File: config.mk
export PLATFORM = ihp-sg13g2
export DESIGN_NAME = ifetch_queue
export DESIGN_NICKNAME = d
export VERILOG_FILES = /design/src/rtl/cpu_pkg.sv /design/src/rtl/sync_fifo.sv /design/src/rtl/ifetch_queue.sv
export SDC_FILE = /design/constraint.sdc
export NUM_CORES = 1
export LEC_CHECK = 0
export BUFFER_PORTS_ARGS = -buffer_cell sg13g2_buf_2
export CORE_ASPECT_RATIO = 1.4
export CORE_MARGIN = 24
export CORE_UTILIZATION = 55
export DETAILED_ROUTE_END_ITERATION = 8
export PLACE_DENSITY = 0.87
export SLEW_MARGIN = 5
export SYNTH_ARGS = -nofsm -noshare
export SYNTH_HDL_FRONTEND = slang
export SYNTH_SLANG_ARGS = --single-unit
File: constraint.sdc
create_clock -name clk -period 2.2 [get_ports clk]
set_input_delay 0.44 -clock clk [delete_from_list [all_inputs] [get_ports clk]]
set_output_delay 0.44 -clock clk [all_outputs]
set_load 0.01 [all_outputs]
File: src/rtl/cpu_pkg.sv
// Shared CPU-wide constants used by the fetch front end.
package cpu_pkg;

    localparam int INSTR_W = 32;
    localparam int ADDR_W  = 32;

    localparam logic [ADDR_W-1:0] RESET_PC_DEFAULT = 32'h0000_0000;

    localparam logic [ADDR_W-1:0] PC_INC = 32'd4;

    // Fetch addresses are always word aligned, so the two low bits are dropped.
    function automatic logic [ADDR_W-1:0] alignPc(input logic [ADDR_W-1:0] pc);
        return {pc[ADDR_W-1:2], 2'b00};
    endfunction

endpackage

File: src/rtl/sync_fifo.sv
// Small synchronous FIFO with flush, used as the instruction fetch queue.
// Storage is not reset; only the pointers and the occupancy count are.
module sync_fifo #(
    parameter int WIDTH = 64,
    parameter int DEPTH = 4,
    localparam int PW = $clog2(DEPTH),
    localparam int CW = PW + 1
) (
    input  logic             clk,
    input  logic             rst_n,
    input  logic             flush_i,
    input  logic             push_i,
    input  logic             pop_i,
    input  logic [WIDTH-1:0] wdata_i,
    output logic [WIDTH-1:0] rdata_o,
    output logic [CW-1:0]    count_o
);

    localparam logic [CW-1:0] DEPTH_C = CW'(DEPTH);

    logic [WIDTH-1:0] mem_q [DEPTH];
    logic [PW-1:0]    wrPtr_q, wrPtr_d;
    logic [PW-1:0]    rdPtr_q, rdPtr_d;
    logic [CW-1:0]    count_q, count_d;
    logic             doPush;
    logic             doPop;

    // A pop of an empty FIFO is ignored; a push into a full FIFO only lands when a pop frees the slot.
    always_comb begin
        doPop   = pop_i & (count_q != '0);
        doPush  = push_i & ((count_q != DEPTH_C) | doPop);
        wrPtr_d = wrPtr_q;
        rdPtr_d = rdPtr_q;
        count_d = count_q;
        if (flush_i) begin
            wrPtr_d = '0;
            rdPtr_d = '0;
            count_d = '0;
        end else begin
            if (doPush) begin
                wrPtr_d = wrPtr_q + PW'(1);
            end
            if (doPop) begin
                rdPtr_d = rdPtr_q + PW'(1);
            end
            if (doPush && !doPop) begin
                count_d = count_q + CW'(1);
            end else if (doPop && !doPush) begin
                count_d = count_q - CW'(1);
            end
        end
    end

    // Pointer and occupancy registers; reset wins over flush and traffic.
    always_ff @(posedge clk) begin
        if (!rst_n) begin
            wrPtr_q <= '0;
            rdPtr_q <= '0;
            count_q <= '0;
        end else begin
            wrPtr_q <= wrPtr_d;
            rdPtr_q <= rdPtr_d;
            count_q <= count_d;
        end
    end

    // Entry storage; when full with a pop the tail equals the head being read out this cycle.
    always_ff @(posedge clk) begin
        if (doPush && !flush_i) begin
            mem_q[wrPtr_q] <= wdata_i;
        end
    end

    assign rdata_o = mem_q[rdPtr_q];
    assign count_o = count_q;

endmodule

File: src/rtl/ifetch_queue.sv
// Instruction fetch front end: owns the fetch PC, handles redirects and
// buffers fetched {pc, instr} pairs in a small queue for the decode stage.
module ifetch_queue
    import cpu_pkg::*;
#(
    parameter logic [ADDR_W-1:0] RESET_PC = RESET_PC_DEFAULT,
    parameter int QDEPTH = 4,
    localparam int CW = $clog2(QDEPTH) + 1
) (
    input  logic               clk,
    input  logic               rst_n,
    output logic [ADDR_W-1:0]  im_pc,
    input  logic [INSTR_W-1:0] im_code,
    input  logic               fetch_en,
    input  logic               redirect,
    input  logic [ADDR_W-1:0]  redirect_pc,
    output logic               out_valid,
    input  logic               out_ready,
    output logic [INSTR_W-1:0] out_instr,
    output logic [ADDR_W-1:0]  out_pc,
    output logic [CW-1:0]      q_count
);

    localparam logic [CW-1:0] QDEPTH_C = CW'(QDEPTH);
    localparam int ENTRY_W = ADDR_W + INSTR_W;

    logic [ADDR_W-1:0]  fetchPc_q, fetchPc_d;
    logic               pop;
    logic               push;
    logic [ENTRY_W-1:0] headEntry;
    logic [CW-1:0]      count;

    // Handshake qualification: the decode stage consumes the head, and a fetch lands only if there is room.
    always_comb begin
        pop  = out_valid & out_ready;
        push = fetch_en & ~redirect & ((count < QDEPTH_C) | pop);
    end

    // Next fetch address: a redirect overrides everything, otherwise step one word per accepted fetch.
    always_comb begin
        fetchPc_d = fetchPc_q;
        if (redirect) begin
            fetchPc_d = alignPc(redirect_pc);
        end else if (push) begin
            fetchPc_d = fetchPc_q + PC_INC;
        end
    end

    // Fetch PC register; reset has priority over redirect and fetch progress.
    always_ff @(posedge clk) begin
        if (!rst_n) begin
            fetchPc_q <= RESET_PC;
        end else begin
            fetchPc_q <= fetchPc_d;
        end
    end

    sync_fifo #(
        .WIDTH (ENTRY_W),
        .DEPTH (QDEPTH)
    ) u_fifo (
        .clk     (clk),
        .rst_n   (rst_n),
        .flush_i (redirect),
        .push_i  (push),
        .pop_i   (pop),
        .wdata_i ({fetchPc_q, im_code}),
        .rdata_o (headEntry),
        .count_o (count)
    );

    // Head presentation: zeros whenever the queue is empty so stale storage never leaks out.
    always_comb begin
        out_valid = (count != '0);
        out_pc    = '0;
        out_instr = '0;
        if (out_valid) begin
            out_pc    = headEntry[ENTRY_W-1:INSTR_W];
            out_instr = headEntry[INSTR_W-1:0];
        end
    end

    assign im_pc   = fetchPc_q;
    assign q_count = count;

endmodule

# --- Word-level counts from Yosys, hierarchy flattened ---
# Memory sizes are Yosys's and may differ from the RTL's. A register that Yosys moved wholly into a read port is not among the register bits.
# Index checks and enable logic that the tools add are counted.
word_totals:
  in_bits: 69
  mem_count: 1
  elab_cells: 42
  mem_bits_rw: 256
  latch_bits: 0
  output_inout_bits: 100
  ff_bits: 39
  rom_bits: 0
classes:
  mux: 10
  n_lt_le_gt_ge: 1
  addsub: 5
  shifts: 0
  n_bitwise: 9
  mul: 0
  div: 0
  n_eq_ne: 1
  n_reduce_logical: 10
mem_list:
  columns: ["memory", "words", "width", "rd", "rd_ports_with_merged_regs", "write_ports", "line", "rtl"]
  rows:
  - ["u_fifo.mem_q", 4, 64, 1, 1, 1, "sync_fifo.sv:21", "logic [WIDTH-1:0] mem_q [DEPTH];"]
ops:
  columns: ["cell", "count"]
  rows:
  - ["2-to-1 mux 32 bit", 4]
  - ["adder 32 x 3 -> 32 bit, second input constant", 1]
  - ["2-to-1 mux 3 bit", 2]
  - ["AND 1 bit", 5]
  - ["adder 2 x 1 -> 2 bit, second input constant", 2]
  - ["2-to-1 mux 2 bit", 2]
  - ["nonzero test 2 bit", 2]
  - ["adder 3 x 1 -> 3 bit, second input constant", 1]
  - ["logical AND 1 bit", 3]
  - ["zero test 1 bit", 3]
  - ["less-than comparator 3 bit, second input constant", 1]
  - ["!= test 3 bit, second input constant", 1]
  - ["nonzero test 3 bit", 1]
  - ["subtractor 3 x 1 -> 3 bit, second input constant", 1]
  - ["2-to-1 mux 1 bit", 2]
  - ["NOT 1 bit", 2]
  - ["OR 1 bit", 2]
  - ["OR reduction 2 bit", 1]

# --- Logic depth before layout (Yosys ltp) ---
# Gate-level depths: netlist of the first run.
depth:
  word_depth: 9
  depth_mapped: 11
  ltp_nobuf: 5

# --- Cells and area by module ---
# Synthesis of the first run repeated with hierarchy kept, for this count alone.
unflattened:
  hier_cells: 975
  hier_area_um2: 25760.9
modules_own_cells:
  columns: ["module", "n_inst", "cells_each", "seq_area_each_um2", "area_per_inst_um2"]
  rows:
  - ["sync_fifo", 1, 681, 12982.0, 21674.8]
  - ["ifetch_queue", 1, 294, 1469.7, 4086.0]

# --- Least setup slack after synthesis of the first run ---
# OpenSTA, ideal clock, no wires.
synth_timing:
  path_kind: "reg-to-output"
  start: "register (tool-made name)"
  end: "output port out_instr[0]"
  required_time_ps: 1760
  arrival_ps: 1081
  path_stages_with_launch: 5
  slack_ps: 679
  n_path_buf: 2
  cell_sequence: "dfrbpq_1 > buf_1 > buf_1 > mux4_1 > and2_1"
synth_lines:
  columns: ["item", "line", "rtl"]
  rows:
  - ["to (decl)", "ifetch_queue.sv:19", "output logic [INSTR_W-1:0] out_instr,"]

==> impl_metrics.env, run 1 <==
export IMPL_clk_latency_ns=0.30
export IMPL_maxCapViolCount=0
export IMPL_grt_usage=0.0932
export IMPL_r2r_slack_ns=0.47
export IMPL_min_period_ns=2.03
export IMPL_die_area_um2=68600
export IMPL_final_hold_viol_count=0
export IMPL_placed_cell_area_um2=28300
export IMPL_grt_max_degree=9
export IMPL_synth_area_leader_cell="dfrbpq_1"
export IMPL_routed_wl_um=48400
export IMPL_dr_total_vias=9142
export IMPL_cp_end_kind="output pin"
export IMPL_power_density_nw_per_um2=430
export IMPL_crit_path_max_fanout=8
export IMPL_drt_iter0_drc=519
export IMPL_whs_ns=0.289
export IMPL_cts_buffers=45
export IMPL_cts_hold_buf=0
export IMPL_post_cts_resized=0
export IMPL_viasPerCell=6.01
export IMPL_place_congestion=0.545
export IMPL_coreArea_um2=44900
export IMPL_drtPass1Iterations=4
export IMPL_ant_nets=0
export IMPL_tap_cells=0
export IMPL_initial_core_util=0.557
export IMPL_cts_path_max_buffers=3
export IMPL_slew_headroom=0.815
export IMPL_ir_drop_uv=10800
export IMPL_io_pins=169
export IMPL_fin_crit_sh=0.924
export IMPL_grt_pass1_vias=9722
export IMPL_antenna_found_initial=0
export IMPL_syn_to_final_growth_pct=21.0
export IMPL_cp_start_kind="flip-flop"
export IMPL_p_leak_nw=1140
export IMPL_grt_ovfl_total=0
export IMPL_power_total_w=0.0130
export IMPL_synthCells=1014
export IMPL_wl_per_cell_um=31.8
export IMPL_synth_cell_types=37
export IMPL_antennaDiodeCount=0
export IMPL_row_count=66
export IMPL_dp_hpwl_um=37200
export IMPL_clkTransAtPathRegs_ns=0.03
export IMPL_cp_arrival_ns=1.59
export IMPL_drv_slew=0
export IMPL_drv_fanout=0
export IMPL_synth_area_leaders="dfrbpq_1, mux2_1, mux4_1, and2_1, buf_1"
export IMPL_yosys_most_used_dff="dfrbpq_1"
export IMPL_rsz0062_at_grt="no"
export IMPL_worstMarginPinSlew_ns=0.465
export IMPL_setup_viol=0
export IMPL_status="finished clean"
export IMPL_portBuffers=162
export IMPL_cts_sinks=287
export IMPL_stdcell_area_um2=30300
export IMPL_grt_first_pass_wirelength_um=73000
export IMPL_fin_nets=1588
export IMPL_hold_class="reg -> reg"
export IMPL_drcViolationCount=0
export IMPL_synth_seq_area_share=0.562
export IMPL_synth_top_area_share=0.562
export IMPL_synth_seq_cells=287
export IMPL_die_x_um=228
export IMPL_utilization=0.675
export IMPL_die_h_um=300
export IMPL_yosys_warnings=1
export IMPL_syn_area_um2=25000
export IMPL_cts_tree="done"
export IMPL_worst_setup_path_type="reg -> out"
export IMPL_required_ns=1.76
export IMPL_max_freq_ghz=0.492
export IMPL_finClkSkew_ns=0.00762
export IMPL_htree_levels=3
export IMPL_avgSynthCellArea_um2=24.7
export IMPL_cts_root_buffer="buf_8"
export IMPL_drive_gt1_frac=0.158
export IMPL_cts_setup_buffers=0
export IMPL_fin_setup_tns_ns=0
-- cells in the mapped netlist, types with 16 or more instances --
cell,number
dfrbpq_1,287
mux4_1,62
nand2_1,39
nor2_1,27
buf_1,49
mux2_1,245
buf_4,20
o21ai_1,27
a21oi_1,33
and2_1,68
nand2b_1,16
nand3_1,16
buf_2,23
-- area by class of cell --
cell class                 instances  area [µm²]
clock buffer                      49        2030
clock inverter                     1        5.44
fill                            1937       14600
inverter                          10        54.4
multi-input combinational        610        9670
sequential                       287       14100
tie                              291        2110
timing repair buffer             274        2360
-- metal layers --
layer	GRT usage	routed length, µm
Metal4	0.00256	1670
Metal3	0.131	19300
Metal5	0	8
Metal2	0.252	27400
-- cell usage in the layout, fill, tap and decap left out, types with 11 or more instances in the layout --
cell      synthesis  layout
a21oi_1          33      33
and2_1           68      68
buf_1            49      92
buf_16            3      40
buf_2            23     176
dfrbpq_1        287     287
inv_1            10      11
mux2_1          245     245
mux4_1           62      62
nand2_1          39      39
nand2b_1         16      16
nand3_1          16      16
nor2_1           27      27
o21ai_1          27      27
tiehi             1     287
-- sequential cells by signal, summed over array words and instances, names as in the netlist, named ones only --
| name | cells |
|---|---|
| u_fifo.rdPtr_q | 2 |
| im_pc | 30 |
| u_fifo.mem_q | 248 |
| u_fifo.wrPtr_q | 2 |
| u_fifo.count_o | 3 |
-- power by group --
part	internal (W)	switching, W	total, W
registers	0.00762	0.000166	0.00778
clock network	0.00293	0.00152	0.00445
logic	0.000452	0.000339	0.000791
total	0.0110	0.00202	0.0130
-- worst paths after layout --
check,to,start,cells after the start
setup / recovery,out_instr[7],flip-flop,5
hold / removal,u_fifo.mem_q[3][49],u_fifo.mem_q[3][49],2
setup reg to reg,u_fifo.mem_q[3][3],u_fifo.count_o[2],7
hold reg to reg,u_fifo.mem_q[3][49],u_fifo.mem_q[3][49],2
-- through the flow --
stage / setup slack, ns / std cells
final: 0.167 / 1522
after global routing: 0.0248 / 1522
after CTS: 0.116 / 1522
after detailed placement: 0.162 / 1472
after global placement: 0.173 / 1472
after floorplan: 0.679 / 1303
-- kinds of logic after synthesis --
group	Yosys count	share of synthesized area
mux	307	0.272
buf+inv	115	0.0512
xor+xnor	7	0.00406
simple gates	218	0.0791
flops	287	0.562
other cells	2	0.000580
compound gates	78	0.0312
-- worst max-delay path, stage by stage, from the launching register on --
cell and delay (ns):
dfrbpq_1 0.29, buf_4 0.24, buf_2 0.26, mux4_1 0.30
and2_1 0.10, buf_2 0.09
No activity file was read; power rests on OpenSTA's default activity.
==> inputs of run 2 (changes only) <==
- ABC_AREA: unset -> 1
==> impl_metrics.env, run 2 <==
export IMPL_maxCapViolCount=0
export IMPL_clkTransAtPathRegs_ns=0.03
export IMPL_yosys_top_cells_count="o21ai_1, nand2_1, dfrbpq_1"
export IMPL_cts_root_buffer="buf_8"
export IMPL_required_ns=2.38
export IMPL_die_area_um2=68300
export IMPL_dp_hpwl_um=39900
export IMPL_cts_buffers=45
export IMPL_fin_crit_sh=1.01
export IMPL_use_metal4=0.00454
export IMPL_die_x_um=228
export IMPL_dr_total_vias=12501
export IMPL_fin_cells=2215
export IMPL_fin_nets=2281
export IMPL_hold_class="reg -> reg"
export IMPL_synth_seq_cells=287
export IMPL_setup_viol=2
export IMPL_max_flop_register="u_fifo.mem_q"
export IMPL_synthSimpleGateAreaFrac=0.180
export IMPL_grt_pass1_vias=12286
export IMPL_status="finished, violations left"
export IMPL_utilization=0.712
export IMPL_cp_end_kind="flip-flop"
export IMPL_io_pins=169
export IMPL_wl_per_cell_um=23.4
export IMPL_r2r_start="im_pc[4]"
export IMPL_cts_path_max_buffers=3
export IMPL_synth_seq_area_share=0.564
export IMPL_crit_chain="nand3_1, nor3_2, nand4_1, buf_2, nor3_2, nand4_1, buf_2, nor3_2, nand4_1, nor3_2, nand4_1, nor3_2, nand2_1, nand2_1, nand3_1, a21oi_1"
export IMPL_muxShareOfSynthArea=0
export IMPL_yosysMostFrequentCell="o21ai_1"
export IMPL_drive_gt1_frac=0.114
export IMPL_synth_comb_area_leader="compound AO/OA/AOI/OAI gates"
export IMPL_dr_wl_metal3_um=20000
export IMPL_r2r_cells=16
export IMPL_synth_area_leader_cell="dfrbpq_1"
export IMPL_grt_max_degree=9
export IMPL_row_count=65
export IMPL_drtPass1Iterations=7
export IMPL_slew_headroom=0.903
export IMPL_htree_levels=3
export IMPL_yosys_most_used_dff="dfrbpq_1"
export IMPL_syn_area_um2=24900
export IMPL_die_h_um=300
export IMPL_r2r_slack_ns=-0.01
export IMPL_cp_top_family="simple AND/OR/NAND/NOR gates"
export IMPL_drt_metal2_wl_um=29300
export IMPL_stdcell_area_um2=31400
export IMPL_grt_usage=0.0988
export IMPL_largest_reg_flops=248
export IMPL_endpoint="im_pc[28]"
export IMPL_synth_cell_types=22
export IMPL_grt_busiest_layer="Metal2"
export IMPL_drcViolationCount=0
export IMPL_syn_to_final_growth_pct=26.1
export IMPL_cp_startpoint="im_pc[4]"
export IMPL_cts_tree="done"
export IMPL_metal3_usage=0.137
export IMPL_use_metal2=0.268
export IMPL_crit_top_cell="nor3_2"
export IMPL_critPathBufInv=2
export IMPL_metal4WireLength_um=2400
export IMPL_power_density_nw_per_um2=417
export IMPL_drv_slew=0
export IMPL_crit_path_max_fanout=6
export IMPL_slowest_delay_ns=0.20
export IMPL_synth_xor_area_frac=0.00291
export IMPL_p_leak_nw=985
export IMPL_synth_top_area_share=0.564
export IMPL_ant_nets=0
export IMPL_crit_cells=16
export IMPL_cp_start_kind="flip-flop"
export IMPL_synthCells=1612
export IMPL_drv_fanout=0
export IMPL_critPathSlowestCell="nor3_2"
export IMPL_portBuffers=162
export IMPL_viasPerCell=5.64
export IMPL_worst_setup_path_type="reg -> reg"
export IMPL_synth_compound_area_frac=0.185
export IMPL_tap_cells=0
export IMPL_coreArea_um2=44100
export IMPL_initial_core_util=0.565
export IMPL_placed_cell_area_um2=29300
export IMPL_whs_ns=0.287
export IMPL_clk_latency_ns=0.31
export IMPL_dpl_cell_count=2159
export IMPL_drt_iter0_drc=893
export IMPL_antenna_found_initial=0
export IMPL_synth_area_leaders="dfrbpq_1, o21ai_1, nand2_1, a21oi_1, nand2b_1"
export IMPL_antennaDiodeCount=0
export IMPL_layout_commonest_cell="o21ai_1"
export IMPL_routed_wl_um=51700
export IMPL_avgSynthCellArea_um2=15.5
export IMPL_worstMarginPinSlew_ns=0.243
export IMPL_cp_arrival_ns=2.39
export IMPL_r2r_end="im_pc[28]"
export IMPL_cts_sinks=287
export IMPL_yosys_warnings=1
export IMPL_max_freq_ghz=0.452
export IMPL_rsz0062_at_grt="yes"
export IMPL_place_congestion=0.530
export IMPL_layout_common_cells="o21ai_1, nand2_1, tiehi"
export IMPL_grt_ovfl_total=0
export IMPL_ir_drop_uv=9790
export IMPL_layout_setup_ws_ns=-0.0139
export IMPL_violations="negative setup slack"
export IMPL_final_hold_viol_count=0
export IMPL_finClkSkew_ns=0.00912
export IMPL_grt_first_pass_wirelength_um=80600
export IMPL_min_period_ns=2.21
-- run 2: cell count changes in the layout (fill, tap and decap cells not counted), sizes merged, moves of 7 or more --
| cell | previous run | this run |
|---|---|---|
| inv | 11 | 148 |
| buf | 323 | 434 |
| nor2 | 27 | 18 |
| o21ai | 27 | 315 |
| nand3 | 16 | 94 |
| mux4 | 62 | 0 |
| a21oi | 37 | 155 |
| a22oi | 6 | 27 |
| nor2b | 10 | 3 |
| and2 | 68 | 0 |
| nand2b | 16 | 127 |
| mux2 | 245 | 0 |
| nand2 | 40 | 289 |
-- run 2: through the flow --
step	setup slack (ns)	TNS [ns]	total power (W)
floorplan	-0.0997	-0.354	0.00834
global placement	-0.0184	-0.0184	0.00863
detailed placement	-0.0496	-0.0844	0.00868
CTS	-0.0104	-0.0116	0.0131
global route	-0.254	-1.43	0.0134
finish	-0.0139	-0.0245	0.0131
-- run 2: how the worst min path moves through the flow --
| stage | start | to | cells after the start |
|---|---|---|---|
| 2_1_floorplan | u_fifo.mem_q[0][0] | u_fifo.mem_q[0][0] | 2 |
| 6_report | u_fifo.mem_q[0][40] | u_fifo.mem_q[0][40] | 2 |
| 4_1_cts | u_fifo.mem_q[1][52] | u_fifo.mem_q[1][52] | 2 |
| 5_1_grt | redirect_pc[3] | im_pc[3] | 3 |
| 3_5_place_dp | u_fifo.mem_q[1][52] | u_fifo.mem_q[1][52] | 2 |
| 3_3_place_gp | u_fifo.mem_q[0][20] | u_fifo.mem_q[0][20] | 2 |
-- run 2: layer usage --
| metal | vias to the layer above | share of wire |
|---|---|---|
| Metal5 | - | 0.00012 |
| Metal4 | 2 | 0.046 |
| Metal3 | 368 | 0.39 |
| Metal2 | 5644 | 0.57 |
| Metal1 | 6487 | - |
-- run 2: area by class of cell --
class / count / area [µm²]
fill: 2029 / 12700
timing repair buffer: 385 / 3230
multi-input combinational: 1055 / 9180
sequential: 287 / 14100
clock buffer: 49 / 2030
clock inverter: 1 / 5.44
inverter: 147 / 800
tie: 291 / 2110
-- run 2: worst min-delay path, stage by stage (launching register included) --
cell,delay (ns)
dfrbpq_1,0.17
nand2_1,0.04
o21ai_1,0.04
-- run 2: report_power, final --
group | switching, W | total (W) | internal (W)
Sequential | 0.000137 | 0.00774 | 0.00760
Combinational | 0.000534 | 0.000918 | 0.000384
Clock | 0.00152 | 0.00445 | 0.00293
Total | 0.00219 | 0.0131 | 0.0109
-- run 2: cell families (layout without fill, tap and decap cells) --
logic type,after synthesis,in the layout
DFF,287,287
other,2,291
xor gates and xnor gates,5,5
AOI/OAI and AO/OA,500,500
buffers and inverters,268,582
and+or+nand+nor,550,550
-- run 2: timing repair --
item                       in CTS  in global routing
gates resized for setup         0                  6
setup buffers                   2                  4
pin swaps                       1                  3
hold buffers                    0                  0
setup endpoints to repair       4                  9
==> inputs of run 3 (changes only) <==
- ABC_CLOCK_PERIOD_IN_PS: unset -> 2200
- BUFFER_PORTS_ARGS: -buffer_cell sg13g2_buf_2 -> unset
- DONT_BUFFER_PORTS: unset -> 1
- PLACE_DENSITY: 0.87 -> 0.83
==> impl_metrics.env, run 3 (synthesized netlist as in run 2, its figures left out) <==
export IMPL_cts_path_max_buffers=3
export IMPL_viasPerCell=5.79
export IMPL_largest_reg_flops=248
export IMPL_crit_chain="nand3_1, nor3_2, nand4_1, nor3_2, nand4_1, nor3_2, nand4_1, nor3_2, nand4_1, nor3_2, buf_2, nand2_1, nand2_1, nand3_1, a21oi_1"
export IMPL_status="finished, violations left"
export IMPL_slew_headroom=0.822
export IMPL_required_ns=2.37
export IMPL_htree_levels=3
export IMPL_cp_start_kind="flip-flop"
export IMPL_fin_cells=2053
export IMPL_drt_metal2_wl_um=28300
export IMPL_drv_fanout=0
export IMPL_portBuffers=0
export IMPL_cts_buffers=45
export IMPL_dr_wl_metal3_um=20500
export IMPL_drv_slew=0
export IMPL_coreArea_um2=44100
export IMPL_fin_crit_sh=1.02
export IMPL_cp_end_kind="flip-flop"
export IMPL_grt_usage=0.0975
export IMPL_grt_max_degree=35
export IMPL_r2r_start="im_pc[4]"
export IMPL_worstMarginPinSlew_ns=0.447
export IMPL_fin_nets=2119
export IMPL_syn_to_final_growth_pct=20.5
export IMPL_cts_sinks=287
export IMPL_violations="negative setup slack"
export IMPL_cp_arrival_ns=2.43
export IMPL_finClkSkew_ns=0.00521
export IMPL_die_h_um=300
export IMPL_row_count=65
export IMPL_drive_gt1_frac=0.0497
export IMPL_antenna_found_initial=0
export IMPL_wl_per_cell_um=24.8
export IMPL_dpl_cell_count=1991
export IMPL_tap_cells=0
export IMPL_cts_root_buffer="buf_8"
export IMPL_holdCritStartpoint="redirect_pc[3]"
export IMPL_layout_commonest_cell="o21ai_1"
export IMPL_p_leak_nw=1050
export IMPL_ir_drop_uv=9160
export IMPL_die_area_um2=68300
export IMPL_die_x_um=228
export IMPL_power_density_nw_per_um2=433
export IMPL_placed_cell_area_um2=27800
export IMPL_grt_ovfl_total=0
export IMPL_dp_hpwl_um=38700
export IMPL_layout_common_cells="o21ai_1, tiehi, nand2_1"
export IMPL_drt_iter0_drc=853
export IMPL_dr_total_vias=11887
export IMPL_rsz0062_at_grt="yes"
export IMPL_cts_tree="done"
export IMPL_dp_slack_ns=-0.105
export IMPL_max_flop_register="u_fifo.mem_q"
export IMPL_maxCapViolCount=0
export IMPL_initial_core_util=0.565
export IMPL_crit_top_cell="nor3_2"
export IMPL_min_period_ns=2.25
export IMPL_worst_setup_path_type="reg -> reg"
export IMPL_place_congestion=0.542
export IMPL_antennaDiodeCount=0
export IMPL_max_freq_ghz=0.444
export IMPL_critPathSlowestCell="dfrbpq_2"
export IMPL_ant_nets=0
export IMPL_metal4WireLength_um=2080
export IMPL_power_total_w=0.0130
export IMPL_grt_pass1_vias=11705
export IMPL_hold_class="in -> reg"
export IMPL_crit_path_max_fanout=5
export IMPL_cts_hold_buf=0
export IMPL_drtPass1Iterations=5
export IMPL_routed_wl_um=50800
export IMPL_slowest_delay_ns=0.18
export IMPL_final_hold_viol_count=0
export IMPL_fin_setup_tns_ns=-0.227
export IMPL_clkTransAtPathRegs_ns=0.03
export IMPL_critPathBufInv=1
export IMPL_drcViolationCount=0
export IMPL_layout_setup_ws_ns=-0.0511
export IMPL_stdcell_area_um2=30000
export IMPL_cp_startpoint="im_pc[4]"
export IMPL_num_fill_cells=2114
export IMPL_cp_top_family="simple AND/OR/NAND/NOR gates"
export IMPL_setup_viol=5
export IMPL_clk_latency_ns=0.30
export IMPL_grt_first_pass_wirelength_um=79100
export IMPL_io_pins=169
run 3: repair_timing:
item | in CTS | in global routing
resized for setup | 3 | 9
setup buffers | 8 | 5
pin swaps | 2 | 6
endpoints found under the setup margin | 7 | 13
run 3: final cells by class:
type,instances,area (µm²),share of cell area
flip-flops and latches,287,14100,0.469
multi-input cells,1055,9180,0.306
tie cells,291,2110,0.0704
clock buffers,49,2030,0.0675
repair buffers,223,1810,0.0604
inverters,147,807,0.0269
clock inverters,1,5.44,0.000181
run 3: worst paths after layout:
check / endpoint / slack (ns) / cells after the start
min reg2reg: u_fifo.mem_q[0][57] / 0.29 / 2
min: im_pc[3] / 0.28 / 2
max: im_pc[28] / -0.05 / 15
max reg2reg: im_pc[28] / -0.05 / 15
run 3: routing by layer:
layer	global-route usage	part of all wire
Metal2	0.261	0.56
Metal3	0.141	0.40
Metal5	0	0
Metal4	0.000128	0.041
run 3: power by group:
part	switching (W)	total [W]	internal, W
clock	0.00151	0.00444	0.00293
sequential	0.000150	0.00775	0.00760
combinational	0.000490	0.000801	0.000310
total	0.00215	0.0130	0.0108
run 3: worst reg2reg max path: stages, from the launching register on:
cell and delay [ns]:
dfrbpq_2 0.18, nand3_1 0.13, nor3_2 0.11, nand4_1 0.18
nor3_2 0.13, nand4_1 0.18, nor3_2 0.12, nand4_1 0.18
nor3_2 0.16, nand4_1 0.18, nor3_2 0.14, buf_2 0.14
nand2_1 0.07, nand2_1 0.05, nand3_1 0.09, a21oi_1 0.08
run 3: metrics by stage:
stage	utilization	hold WS (ns)
after floorplan	-	0.266
after global placement	0.631	0.274
after detailed placement	0.631	0.279
after CTS	0.679	0.249
after global routing	0.681	0.269
final	0.681	0.283
